==> src/rtl/ng_alu_seq.sv <==
// ---------------------------------------------------------------------------
// ng_alu_seq -- micro-sequencer for the ALU datapath (B, X, Y, C registers plus
// adder/function unit). Accepts one operation at a time, steps through the
// T-states of that operation emitting active-low ALU control pulses and the
// operand on WRITE_BUS, captures ALU_OUT, and returns it over a valid/ready
// response handshake.
//
// Ports
//   CLK2                 clock, all state changes on posedge
//   RESET_N              synchronous reset, active-low
//   REQ_VALID/REQ_READY  request handshake (READY only while idle)
//   REQ_OP               0 ADD, 1 SUB, 2 INC, 3 COM, 4 PASS, 5 CLR, 6-7 illegal
//   REQ_A, REQ_B         operands, latched on accept
//   ALU_OUT              combinational ALU function output
//   WRITE_BUS            operand to the ALU, 0 when no write pulse is active
//   WB_N..RU_N           ALU control pulses, active-low, one T-step per clock
//   RESP_VALID/READY     response handshake, response held until accepted
//   RESULT, RESP_ERR     captured ALU_OUT / illegal-opcode flag
// ---------------------------------------------------------------------------
module ng_alu_seq #(
  parameter int WIDTH = 16
) (
  input  logic             CLK2,
  input  logic             RESET_N,
  input  logic             REQ_VALID,
  output logic             REQ_READY,
  input  logic [2:0]       REQ_OP,
  input  logic [WIDTH-1:0] REQ_A,
  input  logic [WIDTH-1:0] REQ_B,
  input  logic [WIDTH-1:0] ALU_OUT,
  output logic [WIDTH-1:0] WRITE_BUS,
  output logic             WB_N,
  output logic             WX_N,
  output logic             WY_N,
  output logic             WYX_N,
  output logic             CI_N,
  output logic             RB_N,
  output logic             RC_N,
  output logic             RU_N,
  output logic             RESP_VALID,
  input  logic             RESP_READY,
  output logic [WIDTH-1:0] RESULT,
  output logic             RESP_ERR
);

  localparam logic [2:0] S_IDLE = 3'd0;
  localparam logic [2:0] S_T1   = 3'd1;
  localparam logic [2:0] S_T2   = 3'd2;
  localparam logic [2:0] S_T3   = 3'd3;
  localparam logic [2:0] S_T4   = 3'd4;
  localparam logic [2:0] S_T5   = 3'd5;
  localparam logic [2:0] S_RESP = 3'd6;

  localparam logic [2:0] OP_ADD  = 3'd0;
  localparam logic [2:0] OP_SUB  = 3'd1;
  localparam logic [2:0] OP_INC  = 3'd2;
  localparam logic [2:0] OP_COM  = 3'd3;
  localparam logic [2:0] OP_PASS = 3'd4;
  localparam logic [2:0] OP_CLR  = 3'd5;

  // Bit positions inside the active-low pulse vector.
  localparam int P_WB = 7, P_WX = 6, P_WY = 5, P_WYX = 4;
  localparam int P_CI = 3, P_RB = 2, P_RC = 1, P_RU = 0;

  logic [2:0]       state_q, state_d;
  logic [2:0]       op_q, op_d;
  logic [WIDTH-1:0] a_q, a_d, b_q, b_d;
  logic [WIDTH-1:0] tmp_q, tmp_d;
  logic [WIDTH-1:0] result_q, result_d;
  logic             err_q, err_d;
  logic             resp_valid_q, resp_valid_d;
  logic             ready_q, ready_d;
  logic [7:0]       pulses_q, pulses_d;
  logic [WIDTH-1:0] bus_q, bus_d;
  logic [2:0]       last_step;

  // Final T-step of the latched operation; its closing edge captures RESULT.
  always_comb begin
    case (op_q)
      OP_ADD:                   last_step = S_T3;
      OP_SUB:                   last_step = S_T5;
      OP_INC, OP_COM, OP_PASS:  last_step = S_T2;
      default:                  last_step = S_T1;
    endcase
  end

  always_comb begin
    // NOTE: every signal gets a default before the case so no path leaves a
    // value unassigned, which would otherwise infer a latch.
    state_d      = state_q;
    op_d         = op_q;
    a_d          = a_q;
    b_d          = b_q;
    tmp_d        = tmp_q;
    result_d     = result_q;
    err_d        = err_q;
    resp_valid_d = resp_valid_q;

    case (state_q)
      S_IDLE: begin
        if (REQ_VALID) begin
          op_d = REQ_OP;
          a_d  = REQ_A;
          b_d  = REQ_B;
          if (REQ_OP > OP_CLR) begin
            // Illegal opcode: no T-steps, answer immediately with an error.
            state_d      = S_RESP;
            resp_valid_d = 1'b1;
            err_d        = 1'b1;
            result_d     = '0;
          end else begin
            state_d = S_T1;
            err_d   = 1'b0;
          end
        end
      end
      S_T1, S_T2, S_T3, S_T4, S_T5: begin
        // SUB parks ~B in TMP at the end of T2 to feed it back in T4.
        if (op_q == OP_SUB && state_q == S_T2) tmp_d = ALU_OUT;
        if (state_q == last_step) begin
          result_d     = ALU_OUT;
          resp_valid_d = 1'b1;
          state_d      = S_RESP;
        end else begin
          state_d = state_q + 3'd1;
        end
      end
      S_RESP: begin
        if (RESP_READY) begin
          resp_valid_d = 1'b0;
          state_d      = S_IDLE;
        end
      end
      default: state_d = S_IDLE;
    endcase

    // Outputs are decoded from the next state so the registered pulses line
    // up exactly with the T-step they belong to.
    ready_d  = (state_d == S_IDLE);
    pulses_d = '1;
    bus_d    = '0;
    case (op_d)
      OP_ADD: begin
        case (state_d)
          S_T1:    begin pulses_d[P_WY] = 1'b0; bus_d = a_d; end
          S_T2:    begin pulses_d[P_WX] = 1'b0; bus_d = b_d; end
          S_T3:    pulses_d[P_RU] = 1'b0;
          default: ;
        endcase
      end
      OP_SUB: begin
        case (state_d)
          S_T1:    begin pulses_d[P_WB] = 1'b0; bus_d = b_d;   end
          S_T2:    pulses_d[P_RC] = 1'b0;
          S_T3:    begin pulses_d[P_WY] = 1'b0; bus_d = a_d;   end
          S_T4:    begin pulses_d[P_WX] = 1'b0; bus_d = tmp_d; end
          S_T5:    pulses_d[P_RU] = 1'b0;
          default: ;
        endcase
      end
      OP_INC: begin
        case (state_d)
          S_T1: begin
            pulses_d[P_WY] = 1'b0;
            pulses_d[P_CI] = 1'b0;
            bus_d          = a_d;
          end
          S_T2:    pulses_d[P_RU] = 1'b0;
          default: ;
        endcase
      end
      OP_COM, OP_PASS: begin
        case (state_d)
          S_T1:    begin pulses_d[P_WB] = 1'b0; bus_d = a_d; end
          S_T2:    pulses_d[(op_d == OP_COM) ? P_RC : P_RB] = 1'b0;
          default: ;
        endcase
      end
      // CLR: ALU defaults to zero with no pulses; illegal ops have no steps.
      default: ;
    endcase
    // WYX is not used by any current operation.
    pulses_d[P_WYX] = 1'b1;
  end

  always_ff @(posedge CLK2) begin
    if (!RESET_N) begin
      state_q      <= S_IDLE;
      op_q         <= OP_ADD;
      a_q          <= '0;
      b_q          <= '0;
      tmp_q        <= '0;
      result_q     <= '0;
      err_q        <= 1'b0;
      resp_valid_q <= 1'b0;
      ready_q      <= 1'b1;
      pulses_q     <= '1;
      bus_q        <= '0;
    end else begin
      // NOTE: non-blocking assignments so every flop samples the pre-edge
      // values computed in the combinational block.
      state_q      <= state_d;
      op_q         <= op_d;
      a_q          <= a_d;
      b_q          <= b_d;
      tmp_q        <= tmp_d;
      result_q     <= result_d;
      err_q        <= err_d;
      resp_valid_q <= resp_valid_d;
      ready_q      <= ready_d;
      pulses_q     <= pulses_d;
      bus_q        <= bus_d;
    end
  end

  assign REQ_READY  = ready_q;
  assign WRITE_BUS  = bus_q;
  assign WB_N       = pulses_q[P_WB];
  assign WX_N       = pulses_q[P_WX];
  assign WY_N       = pulses_q[P_WY];
  assign WYX_N      = pulses_q[P_WYX];
  assign CI_N       = pulses_q[P_CI];
  assign RB_N       = pulses_q[P_RB];
  assign RC_N       = pulses_q[P_RC];
  assign RU_N       = pulses_q[P_RU];
  assign RESP_VALID = resp_valid_q;
  assign RESULT     = result_q;
  assign RESP_ERR   = err_q;

endmodule

==> config.mk <==
export PLATFORM = ihp-sg13g2
export DESIGN_NAME = ng_alu_seq
export DESIGN_NICKNAME = d
export VERILOG_FILES = /design/src/rtl/ng_alu_seq.sv
export SDC_FILE = /design/constraint.sdc
export NUM_CORES = 1
export LEC_CHECK = 0
export BUFFER_PORTS_ARGS = -buffer_cell sg13g2_buf_4
export CAP_MARGIN = 20
export CORE_MARGIN = 20
export CORE_UTILIZATION = 40
export DETAILED_ROUTE_END_ITERATION = 16
export PLACE_DENSITY_LB_ADDON = 0.3
export SLEW_MARGIN = 20
export SYNTH_ARGS = -nofsm -noshare
export SYNTH_HDL_FRONTEND = slang
export SYNTH_SLANG_ARGS = --single-unit
==> constraint.sdc <==
create_clock -name CLK2 -period 2.1 [get_ports CLK2]
set_input_delay 0.42 -clock CLK2 [delete_from_list [all_inputs] [get_ports CLK2]]
set_output_delay 0.42 -clock CLK2 [all_outputs]
set_load 0.01 [all_outputs]
== Yosys cells after proc, flatten, opt, wreduce, memory -nomap -nowiden ==
Index checks and enable logic that the tools add are counted.
Widths: inputs -> output; s select.
Word-level totals
  register bits: 97
  input bits: 55
  output and inout bits: 43
  logic and storage cells: 103
Operators by class
  $add $sub $neg: 1
  magnitude comparators: 3
  eq/ne operators: 24
  muxes and demuxes: 44
  bitwise operators: 1
  reduce and logical (&&, ||, !) cells: 17
Operators with widths (number)
  $mux 16: 10
  $pmux 16 s3: 2
  $pmux 16 s2: 2
  $eq 3x2->1 const B: 8
  $eq 3x3->1 const B: 7
  $mux 3: 6
  $pmux 3 s3: 2
  $eq 3x1->1 const B: 4
  $logic_not 3->1: 4
  $mux 1: 11
  $pmux 1 s3: 3
  $ne 2x2->1 const B: 4
  $not 8->8: 1
  $pmux 1 s2: 4
  $mux 7: 1
  $reduce_or 3->1: 2
  $reduce_and 5->1: 1
  $reduce_or 5->1: 1
  $lt 2x4->1 const B: 1
  $pmux 1 s4: 1
  $reduce_and 4->1: 1
  $reduce_or 2->1: 2
  $add 3x1->3 const B: 1
  $demux 1 s3: 1
  other kinds (9): 10

== Logic depth before layout (Yosys ltp) ==
Gate-level depths: netlist (run 1).
  depth after elaboration: 11
  mapped depth: 10

== Worst setup path before layout (run 1) ==
No wires, ideal clock.
  kind: input to register
  start point: in REQ_OP[1]
  end point: reg bus_q[0], in the netlist WRITE_BUS[0]
  library setup time: 119 ps
  arrival: 1237 ps
  required time: 1981 ps
  path slack: 744 ps
  cell stages on the path: 9
  buffers on the path: 3
  path through: buf_4 mux2_1 or3_1 buf_2 buf_4 a22oi_1 o21ai_1 o21ai_1 nand2b_1
On the way
  cells in the longest elaborated chain, start to end: 7
RTL lines
  from (decl): line 27  | input logic [2:0] REQ_OP,
  $gt 3x3->1: line 105  | if (REQ_OP > OP_CLR) begin
  $mux 3: line 105
  $mux 3: line 101  | if (REQ_VALID) begin
  $pmux 3 s3: line 99  | case (state_q)
  $eq 3x3->1 (tied with other cells): line 152  | case (state_d)
  $pmux 16 s3 (tied with other cells): line 152
  $pmux 16 s3 *: line 142  | case (op_d)
  to (signal assigned): line 212  | bus_q <= bus_d;
  to (decl): line 74  | logic [WIDTH-1:0] bus_q, bus_d;
Every way passes the cells marked *; elsewhere a longest branch is shown, timed or not.
A chain may end at the register's enable or synchronous reset.

== Worst setup path in the final report (run 1) ==
  start point: reg state_q[1]
  end point: reg bus_q[0], in the netlist WRITE_BUS[0]
On the way
  cells in the longest elaborated chain, start to end: 6
RTL lines
  from (decl): line 65  | logic [2:0] state_q, state_d;
  from (signal assigned): line 202  | state_q <= state_d;
  $add 3x1->3 (tied with other cells): line 125  | state_d = state_q + 3'd1;
  $mux 3 (tied with other cells): line 120  | if (state_q == last_step) begin
  $pmux 3 s3 or $mux 16 (tied branches): line 99, 119
  $eq 3x3->1 (tied with other cells): line 152
  $pmux 16 s3 (tied with other cells): line 152
  $pmux 16 s3 *: line 142
Marked as above.

==> key figures, run 1 <==
Detailed routing
  – Drt first pass iters: 4
  – Metal2 Wirelength: 9.855 mm
  – Wirelength per Cell: 26.72 um
  – Drt total wl: 21.75 mm
  – # DRC: 0
  – Routed Metal4 length: 774 um
  – DR WL Metal3: 11.11 mm
  – Starting DRT DRC Count: 361
  – ANT nets after route: 0
  – DR vias: 4921
  – Vias per inst: 6.045

Logic synthesis
  – Most used DFF post-synth: dfrbpq_1
  – Flops & latches, synth: 96
  – Number of warnings issued by yosys: 1
  – Mean Syn Cell Area: 16.71 um^2
  – Sequential area share after synthesis: 47.38%
  – Cell area after synthesis: 0.009927 mm^2
  – Post-synth cell types: 35
  – Mapped Cells: 594

Critical path
  – Startpoint types: register
  – Crit. End Element: register
  – CP cell instances: buf_1, nor2b_1, nand4_1, buf_1, a22oi_1, o21ai_1, o21ai_1, nand2b_1
  – Crit path kind: register to register
  – Critical path peak fanout: 8
  – CP required: 2.27 ns
  – CP peak stage delay: 0.37 ns
  – WP data arrival: 1.93 ns
  – Crit-path slowest cell: nand4_1
  – Reg2Reg Setup Slack: 0.34 ns
  – Reg2Reg Depth: 8

Timing
  – Slew Viols, Final: 0
  – Tmin final: 1.756 ns
  – Slew margin rel.: 84.78%
  – Fin crit share: 83.60%
  – Max-fanout violation count: 1
  – Final Hold Fails: 0
  – Setup-failing EPs final: 0
  – RSZ-0062 raised after global routing: false
  – Slew at the pin closest to its max-slew limit: 0.3816 ns
  – Final setup TNS: 0 ns
  – Clock Skew: 0.01413 ns
  – Max Freq: 569.6 MHz

Finish
  – Antenna fix cells: 0
  – Area delta synth->final: 23.82%
  – Fraction of layout cells with a size suffix above 1: 16.46%
  – Fill cells: 1361
  – Final net count: 871
  – Core Util, Final: 51.79%
  – Commonest cells after routing, fill and taps aside: o21ai_1 (105), tiehi (97), dfrbpq_1 (96), buf_4 (96), buf_1 (70)
  – Most common cell after layout, fill and taps aside: o21ai_1

Floorplan
  – Horiz. Die Dim: 197.5 um
  – N_taps: 0
  – Core area: 0.02373 mm^2
  – Vert. Die Dim: 197.5 um
  – Number of cell rows: 40
  – Initial Utilization: 41.83%
  – IO Count: 98
  – Die ar.: 0.03902 mm^2

Global route
  – First-pass GRT wire length: 33.85 mm
  – Vias in the first global route: 5111
  – GR Util All Layers: 7.569%
  – Initial antenna violation count: 0
  – Remaining Overflow, GRT: 0
  – Pin count of the biggest net entering global routing: 17

Power and ir drop
  – Pleak: 0.7916 uW
  – Sequential share of power: 48.0%
  – Power per cell area: 484.4 mW/mm^2
  – Combinational power share: 23.7%
  – Total power: 5953 uW
  – VDD IR max: 13.04 mV
  – Pint: 4454 uW
  – Psw: 1499 uW
  – Net Sw Frac: 25.18%
  – Clock Power Share: 28.3%

Clock network
  – Hold buffers post-CTS: 0
  – Num CTS Buffers: 17
  – Buffer count from post-CTS setup fixing: 0
  – Worst skew pair latency: 0.30 ns
  – H-Tree Depth: 4
  – Clk sinks: 96
  – Clock slew seen by the registers of the worst setup and hold paths: 0.03 ns
  – Clock Tree Buf Depth: 2
  – Root Driver: buf_8
  – Number of gates resized after cts: 0
  – CTS tree: built

Place
  – RD Place Congestion: 0.5512
  – # port buffers: 96
  – Hpwl dp: 17.88 mm

Worst hold path
  – Hold path depth: 3
  – Hold/Removal Path Class: primary input to register

Run status
  – Failing checks: fanout limit
  – Status: finished, violations left

Flow run
  – Max cap viols: 0
## cell families (layout without fill, tap and decap cells)
kind of cell,Yosys count,in the layout,share of synthesized area [%]
compound gates,191,191,18.36
buf+inv,71,195,10.82
flops,96,96,47.38
mux,20,20,3.674
other cells,1,97,0.07312
simple gates,215,215,19.69
## layout make-up
| class | count | area [um^2] | area share (%) |
|---|---|---|---|
| clock buffer | 17 | 749.3 | 6.097 |
| inverter | 6 | 36.29 | 0.2952 |
| multi-input combinational | 426 | 4142 | 33.70 |
| sequential | 96 | 4703 | 38.26 |
| tie | 97 | 704.0 | 5.728 |
| timing repair buffer | 172 | 1956 | 15.91 |
## power by group through the flow
stage          registers [uW]  logic, uW  clock network (uW)
6_report                 2860       1410                1690
5_1_grt                  2870       1540                1790
4_1_cts                  2860       1390                1720
3_5_place_dp             2880       1380                   0
3_3_place_gp             2880       1370                   0
2_1_floorplan            2880       1150                   0
## cell usage after synthesis, types with 15 or more instances
master | n | area share (%)
mux2_1 | 19 | 3.5
a22oi_1 | 31 | 3.4
and2_1 | 21 | 1.9
dfrbpq_1 | 96 | 47
buf_8 | 19 | 4.5
a21oi_1 | 47 | 4.3
nor2_1 | 17 | 1.2
nand2_1 | 30 | 2.2
o21ai_1 | 105 | 9.6
buf_1 | 15 | 1.1
nor3_1 | 18 | 1.6
nand2b_1 | 22 | 2.0
nand3_1 | 68 | 6.2
buf_2 | 17 | 1.6
## per-layer routing
layer	vias up	share of wire (%)	track usage, %
Metal5	-	0.032	0
Metal4	2	3.6	0.02276
Metal3	159	51	13.51
Metal2	2234	45	17.09
Metal1	2526	-	-
## worst max-delay path: cells and delay by family (launching register included)
| family | cells | cell delay, ns |
|---|---|---|
| simple gates | 3 | 0.66 |
| buf+inv | 2 | 0.41 |
| flops | 1 | 0.27 |
| compound gates | 3 | 0.29 |
## state kept, by name, indices dropped and copies added, names as in the netlist
| name | flops |
|---|---|
| RESP_VALID | 1 |
| pulses_q | 7 |
| RESULT | 16 |
| op_q | 3 |
| REQ_READY | 1 |
| RESP_ERR | 1 |
| b_q | 16 |
| WRITE_BUS | 16 |
| state_q | 3 |
| tmp_q | 16 |
| a_q | 16 |
## worst paths after layout
kind | start | endpoint
setup / recovery | state_q[1]$_SDFF_PN0_ | WRITE_BUS[0]$_SDFF_PN0_
hold / removal | ALU_OUT[13] | RESULT[13]$_SDFFE_PN0P_
hold reg to reg | RESULT[7]$_SDFFE_PN0P_ | RESULT[7]$_SDFFE_PN0P_
setup reg to reg | state_q[1]$_SDFF_PN0_ | WRITE_BUS[0]$_SDFF_PN0_
## stage by stage
stage	setup slack [ns]	cells	area (um^2)	hold WS [ns]
after floorplan	0.7442	690	10620	0.2777
after global placement	0.3177	797	11540	0.2849
after detailed placement	0.2505	797	11540	0.2891
after CTS	0.3593	814	12290	0.2761
after global routing	0.1996	814	12290	0.2436
final	0.3443	814	12290	0.2831
Power figures use the tool's default switching activity.
==> run 2, diff against run 1 <==
--- a/config.mk
+++ b/config.mk
@@ -5,6 +5,7 @@
 export SDC_FILE = /design/constraint.sdc
 export NUM_CORES = 1
 export LEC_CHECK = 0
+export ABC_AREA = 1
 export BUFFER_PORTS_ARGS = -buffer_cell sg13g2_buf_4
 export CAP_MARGIN = 20
 export CORE_MARGIN = 20
==> constraint.sdc (replaced) <==
create_clock -name CLK2 -period 1.8 [get_ports CLK2]
set_input_delay 0.36 -clock CLK2 [delete_from_list [all_inputs] [get_ports CLK2]]
set_output_delay 0.36 -clock CLK2 [all_outputs]
set_load 0.01 [all_outputs]
==> key figures, run 2 <==
Finish
  – Most common cell after layout, fill and taps aside: buf_4
  – Final net count: 776 (-11%)
  – Antenna fix cells: 0 (unchanged)
  – Post-Layout Cell Count: 719 (-12%)
  – Area delta synth->final: 36.89%
  – Commonest cells after routing, fill and taps aside: buf_4 (99), tiehi (97), dfrbpq_1 (96)
  – Fraction of layout cells with a size suffix above 1: 22.81% (+6.3 points)

Critical path
  – Crit-path slowest cell: dfrbpq_1
  – Startpoint types: register
  – Crit path kind: register to register
  – Crit. End Element: register
  – CP required: 1.96 ns (-0.31 ns)
  – CP bufs+invs: 2 (unchanged)
  – Cell family contributing the most delay on the critical path: simple AND/OR/NAND/NOR gates
  – Critical Path Most Common Cell: a21oi_1
  – WP data arrival: 1.81 ns (-0.12 ns)
  – Critical path peak fanout: 8 (unchanged)
  – CP peak stage delay: 0.23 ns (-0.14 ns)
  – CP cell instances: nor2_2, nand3_1, buf_2, nand2b_2, o21ai_1, nor2_1, nand2_2, nor3_2, buf_1, a21oi_1, a21oi_1

Detailed routing
  – Wirelength per Cell: 22.85 um (-14%)
  – Drt first pass iters: 6 (+2)
  – ANT nets after route: 0 (unchanged)
  – Drt total wl: 16.43 mm (-24%)
  – Routed Metal4 length: 313 um (-60%)
  – DR WL Metal3: 7.775 mm (-30%)
  – Vias per inst: 5.160 (-15%)
  – # DRC: 0 (unchanged)
  – DR vias: 3710 (-25%)
  – Metal2 Wirelength: 8.333 mm (-15%)
  – Starting DRT DRC Count: 137 (-62%)

Clock network
  – Hold buffers post-CTS: 0 (unchanged)
  – Worst skew pair latency: 0.29 ns (about the same)
  – Root Driver: buf_8
  – Num CTS Buffers: 17 (unchanged)
  – H-Tree Depth: 4 (unchanged)
  – CTS tree: built
  – Clock Tree Buf Depth: 2 (unchanged)
  – Clk sinks: 96 (unchanged)
  – Clock slew seen by the registers of the worst setup and hold paths: 0.03 ns (about the same)
  – Buffer count from post-CTS setup fixing: 0 (unchanged)
  – Number of gates resized after cts: 0 (unchanged)

Floorplan
  – N_taps: 0 (unchanged)
  – Number of cell rows: 37 (-7.5%)
  – Horiz. Die Dim: 183.2 um (-7.3%)
  – Vert. Die Dim: 183.2 um (-7.3%)
  – Core area: 0.01994 mm^2 (-16%)
  – IO Count: 98 (unchanged)
  – Initial Utilization: 41.12% (-0.70 points)
  – Die ar.: 0.03355 mm^2 (-14%)

Timing
  – RSZ-0062 raised after global routing: false
  – Fin crit share: 91.99% (+8.4 points)
  – Final setup margin: 0.1442 ns (-0.2001 ns)
  – Final setup TNS: 0 ns (unchanged)
  – Setup-failing EPs final: 0 (unchanged)
  – Slew Viols, Final: 0 (unchanged)
  – Max Freq: 603.9 MHz (+6.0%)
  – Slew margin rel.: 84.73% (about the same)
  – Final Hold Fails: 0 (unchanged)
  – Tmin final: 1.656 ns (-0.09993 ns)
  – Max-fanout violation count: 1 (unchanged)
  – Clock Skew: 0.004483 ns (-0.009652 ns)
  – Slew at the pin closest to its max-slew limit: 0.3828 ns (+0.001237 ns)

Run status
  – Status: finished, violations left
  – Failing checks: fanout limit

Power and ir drop
  – Total power: 8081 uW (+36%)
  – Pleak: 0.6201 uW (-22%)
  – VDD IR max: 11.18 mV (-14%)
  – Power per cell area: 720.0 mW/mm^2 (+49%)

Logic synthesis
  – Top-count cell post-synth: dfrbpq_1
  – Mean Syn Cell Area: 16.91 um^2 (+1.2%)
  – Ranking of synthesized cells by area: dfrbpq_1 (57%), nor2_1 (7.3%), nand2_1 (5.0%)
  – Cell area after synthesis: 0.008199 mm^2 (-17%)
  – Most used DFF post-synth: dfrbpq_1
  – Sequential area share after synthesis: 57.36% (+10 points)
  – Number of warnings issued by yosys: 1 (unchanged)
  – Synth cell count leaders: dfrbpq_1 (96), nor2_1 (82), nand2_1 (56)
  – Post-synth cell types: 26 (-26%)
  – Area leader, netlist: dfrbpq_1
  – Flops & latches, synth: 96 (unchanged)
  – Yosys top cell area share: 57.36% (+10 points)
  – Mapped Cells: 485 (-18%)

Place
  – Worst slack, placed: 0.02069 ns (-0.2298 ns)
  – Dpl cells: 702 (-12%)
  – Hpwl dp: 13.50 mm (-25%)
  – RD Place Congestion: 0.5325 (-3.4%)
  – # port buffers: 96 (unchanged)

Global route
  – First-pass GRT wire length: 25.47 mm (-25%)
  – GR Util All Layers: 6.754% (-0.82 points)
  – Initial antenna violation count: 0 (unchanged)
  – Pin count of the biggest net entering global routing: 17 (unchanged)
  – Remaining Overflow, GRT: 0 (unchanged)
  – Vias in the first global route: 3967 (-22%)

Flow run
  – Max cap viols: 0 (unchanged)

Worst hold path
  – Hold/Removal Path Class: primary input to register
==> run 2: cell count changes after synthesis, sizes merged, moves of 8 or more <==
cell / before / now
nand2b: 22 / 33
nor2b: 10 / 0
o21ai: 105 / 37
a21oi: 48 / 40
nor2: 21 / 90
inv: 6 / 36
nand3: 68 / 10
a22oi: 31 / 16
buf: 65 / 25
nand2: 32 / 60
nor3: 21 / 3
==> run 2: kinds of logic after synthesis <==
group           count (synthesis)  share of synthesized area, %
mux                            16                         3.541
compound gates                 93                         12.10
other cells                     1                       0.08852
simple gates                  218                         21.64
buf+inv                        61                         5.267
flops                          96                         57.36
==> run 2: final cells by class <==
| class | instances | area [um^2] |
|---|---|---|
| fillers | 1089 | 8715 |
| flip-flops and latches | 96 | 4703 |
| multi-input cells | 327 | 3057 |
| repair buffers | 146 | 1809 |
| clock buffers | 17 | 749.3 |
| tie cells | 97 | 704.0 |
| inverters | 36 | 201.4 |
==> run 2: final timing paths <==
kind / start / endpoint / slack (ns) / depth (start not counted)
max: state_q[1]$_SDFF_PN0_ / WRITE_BUS[1]$_SDFF_PN0_ / 0.14 / 11
min reg2reg: RESP_VALID$_SDFFE_PN0P_ / RESP_VALID$_SDFFE_PN0P_ / 0.31 / 2
max reg2reg: state_q[1]$_SDFF_PN0_ / WRITE_BUS[1]$_SDFF_PN0_ / 0.14 / 11
min: RESET_N / tmp_q[0]$_SDFF_PN0_ / 0.25 / 2
==> run 2: per-stage QoR <==
stage	cell area (um^2)	hold slack [ns]	utilization [%]
6_report	11220	0.2526	56.29
5_1_grt	11220	0.2364	56.29
4_1_cts	11220	0.2427	56.27
3_5_place_dp	10470	0.3071	52.51
3_3_place_gp	10470	0.3032	52.51
2_1_floorplan	8896	0.3054	-
==> run 2: per-layer routing <==
layer | global-route usage, % | share of wire, %
Metal5 | 0 | 0.055
Metal4 | 0 | 1.9
Metal3 | 11.57 | 47
Metal2 | 15.91 | 51
==> run 2: where the power goes <==
part / switching (uW) / internal, uW
Sequential: 129 / 3620
Combinational: 1410 / 981
Clock: 615 / 1330
==> run 3, diff against run 2 <==
--- a/config.mk
+++ b/config.mk
@@ -10,6 +10,7 @@
 export CAP_MARGIN = 20
 export CORE_MARGIN = 20
 export CORE_UTILIZATION = 40
+export CTS_BUF_LIST = sg13g2_buf_16
 export DETAILED_ROUTE_END_ITERATION = 16
 export PLACE_DENSITY_LB_ADDON = 0.3
 export SLEW_MARGIN = 20
==> key figures, run 3 (synthesized netlist as in run 2, its figures left out) <==
Clock network
  – CTS tree: built
  – Number of gates resized after cts: 0 (unchanged)
  – Clk sinks: 96 (unchanged)
  – Hold buffers post-CTS: 0 (unchanged)
  – Clock Tree Buf Depth: 2 (unchanged)
  – H-Tree Depth: 4 (unchanged)
  – Buffer count from post-CTS setup fixing: 0 (unchanged)
  – Num CTS Buffers: 17 (unchanged)
  – Worst skew pair latency: 0.21 ns (-0.08 ns)
  – Clock slew seen by the registers of the worst setup and hold paths: 0.02 ns (about the same)
  – Root Driver: buf_16

Detailed routing
  – DR vias: 3708 (-0.054%)
  – Drt first pass iters: 4 (-2)
  – ANT nets after route: 0 (unchanged)
  – Wirelength per Cell: 22.92 um (+0.30%)
  – Vias per inst: 5.157 (about the same)
  – # DRC: 0 (unchanged)
  – Starting DRT DRC Count: 166 (+21%)
  – Drt total wl: 16.48 mm (+0.30%)

Timing
  – Final Hold Fails: 0 (unchanged)
  – Setup-failing EPs final: 0 (unchanged)
  – Final setup margin: 0.1575 ns (+0.01332 ns)
  – Tmin final: 1.642 ns (-0.01332 ns)
  – Clock Skew: 0.005504 ns (+0.001022 ns)
  – Slew at the pin closest to its max-slew limit: 0.3823 ns (-0.0005078 ns)
  – Max-fanout violation count: 1 (unchanged)
  – Slew Viols, Final: 0 (unchanged)
  – RSZ-0062 raised after global routing: false
  – Final setup TNS: 0 ns (unchanged)
  – Slew margin rel.: 84.75% (about the same)
  – Max Freq: 608.8 MHz (+0.81%)
  – Fin crit share: 91.25% (-0.74 points)

Run status
  – Failing checks: fanout limit
  – Status: finished, violations left

Floorplan
  – Core area: 0.01994 mm^2 (unchanged)
  – Number of cell rows: 37 (unchanged)
  – Initial Utilization: 41.12% (unchanged)
  – IO Count: 98 (unchanged)
  – Die ar.: 0.03355 mm^2 (unchanged)
  – N_taps: 0 (unchanged)
  – Horiz. Die Dim: 183.2 um (unchanged)
  – Vert. Die Dim: 183.2 um (unchanged)

Finish
  – Fill cells: 1087 (-0.18%)
  – Antenna fix cells: 0 (unchanged)
  – Final net count: 776 (unchanged)
  – Most common cell after layout, fill and taps aside: buf_4
  – Commonest cells after routing, fill and taps aside: buf_4 (99), tiehi (97), dfrbpq_1 (96)
  – Fraction of layout cells with a size suffix above 1: 22.81% (unchanged)
  – Footprint of the multi-input gates: 0.003057 mm^2 (unchanged)
  – Reg area: 0.004703 mm^2 (unchanged)
  – Area delta synth->final: 37.15%

Power and ir drop
  – VDD IR max: 11.23 mV (+0.44%)
  – Power per cell area: 721.9 mW/mm^2 (+0.27%)
  – Pleak: 0.6193 uW (-0.14%)

Place
  – RD Place Congestion: 0.5325 (unchanged)
  – Hpwl dp: 13.50 mm (unchanged)
  – # port buffers: 96 (unchanged)
  – Worst slack, placed: 0.02069 ns (unchanged)

Critical path
  – Startpoint types: register
  – Crit path kind: register to register
  – Critical path peak fanout: 8 (unchanged)
  – WP data arrival: 1.72 ns (-0.09 ns)
  – CP required: 1.88 ns (-0.08 ns)
  – Crit. End Element: register

Global route
  – GR Util All Layers: 6.727% (-0.026 points)
  – Pin count of the biggest net entering global routing: 17 (unchanged)
  – Initial antenna violation count: 0 (unchanged)
  – Vias in the first global route: 3971 (+0.10%)
  – Remaining Overflow, GRT: 0 (unchanged)
  – First-pass GRT wire length: 25.44 mm (about the same)

Worst hold path
  – Hold/Removal Path Class: register to register

Flow run
  – Max cap viols: 0 (unchanged)
[run 3: cell types whose count changed in the layout (fill, tap and decap cells not counted)]
cell	before	now
buf_8	2	1
buf_16	16	17
[run 3: worst max-delay path, cell delays in order (launching register included)]
cell and delay, ns:
dfrbpq_1 0.23, nor2_2 0.13, nand3_1 0.12, buf_2 0.15, nand2b_2 0.04, o21ai_1 0.09
nor2_1 0.12, nand2_2 0.08, nor3_2 0.20, buf_1 0.15, a21oi_1 0.09, a21oi_1 0.10
[run 3: area by class of cell]
cell class,instances,share of cell area (%)
sequential,96,41.82
multi-input combinational,327,27.19
timing repair buffer,146,16.09
clock buffer,17,6.857
tie,97,6.260
inverter,36,1.791
[run 3: where the power goes]
group	internal, uW	switching [uW]
clock	1360	618
sequential	3620	129
combinational	981	1400
total	5970	2150
[run 3: metrics by stage]
stage,util [%],cells,instance area (um^2),power (uW),hold WS (ns)
floorplan,-,581,8896,5268,0.3054
global placement,52.51,702,10470,6091,0.3032
detailed placement,52.51,702,10470,6147,0.3071
CTS,56.37,719,11240,8170,0.3135
global route,56.40,719,11250,8565,0.3223
finish,56.40,719,11250,8118,0.3086
[run 3: final timing paths]
| path | startpoint | to | slack [ns] | cells after the start |
|---|---|---|---|---|
| max | state_q[1]$_SDFF_PN0_ | WRITE_BUS[1]$_SDFF_PN0_ | 0.16 | 11 |
| min | RESP_VALID$_SDFFE_PN0P_ | RESP_VALID$_SDFFE_PN0P_ | 0.31 | 2 |
| max reg2reg | state_q[1]$_SDFF_PN0_ | WRITE_BUS[1]$_SDFF_PN0_ | 0.16 | 11 |
| min reg2reg | RESP_VALID$_SDFFE_PN0P_ | RESP_VALID$_SDFFE_PN0P_ | 0.31 | 2 |
[run 3: metal layers]
layer / routed length (um) / vias to the layer above / track usage, %
Metal1: - / 2021 / -
Metal2: 8386 / 1613 / 15.92
Metal3: 7773 / 72 / 11.47
Metal4: 312 / 2 / 0
Metal5: 7 / - / 0
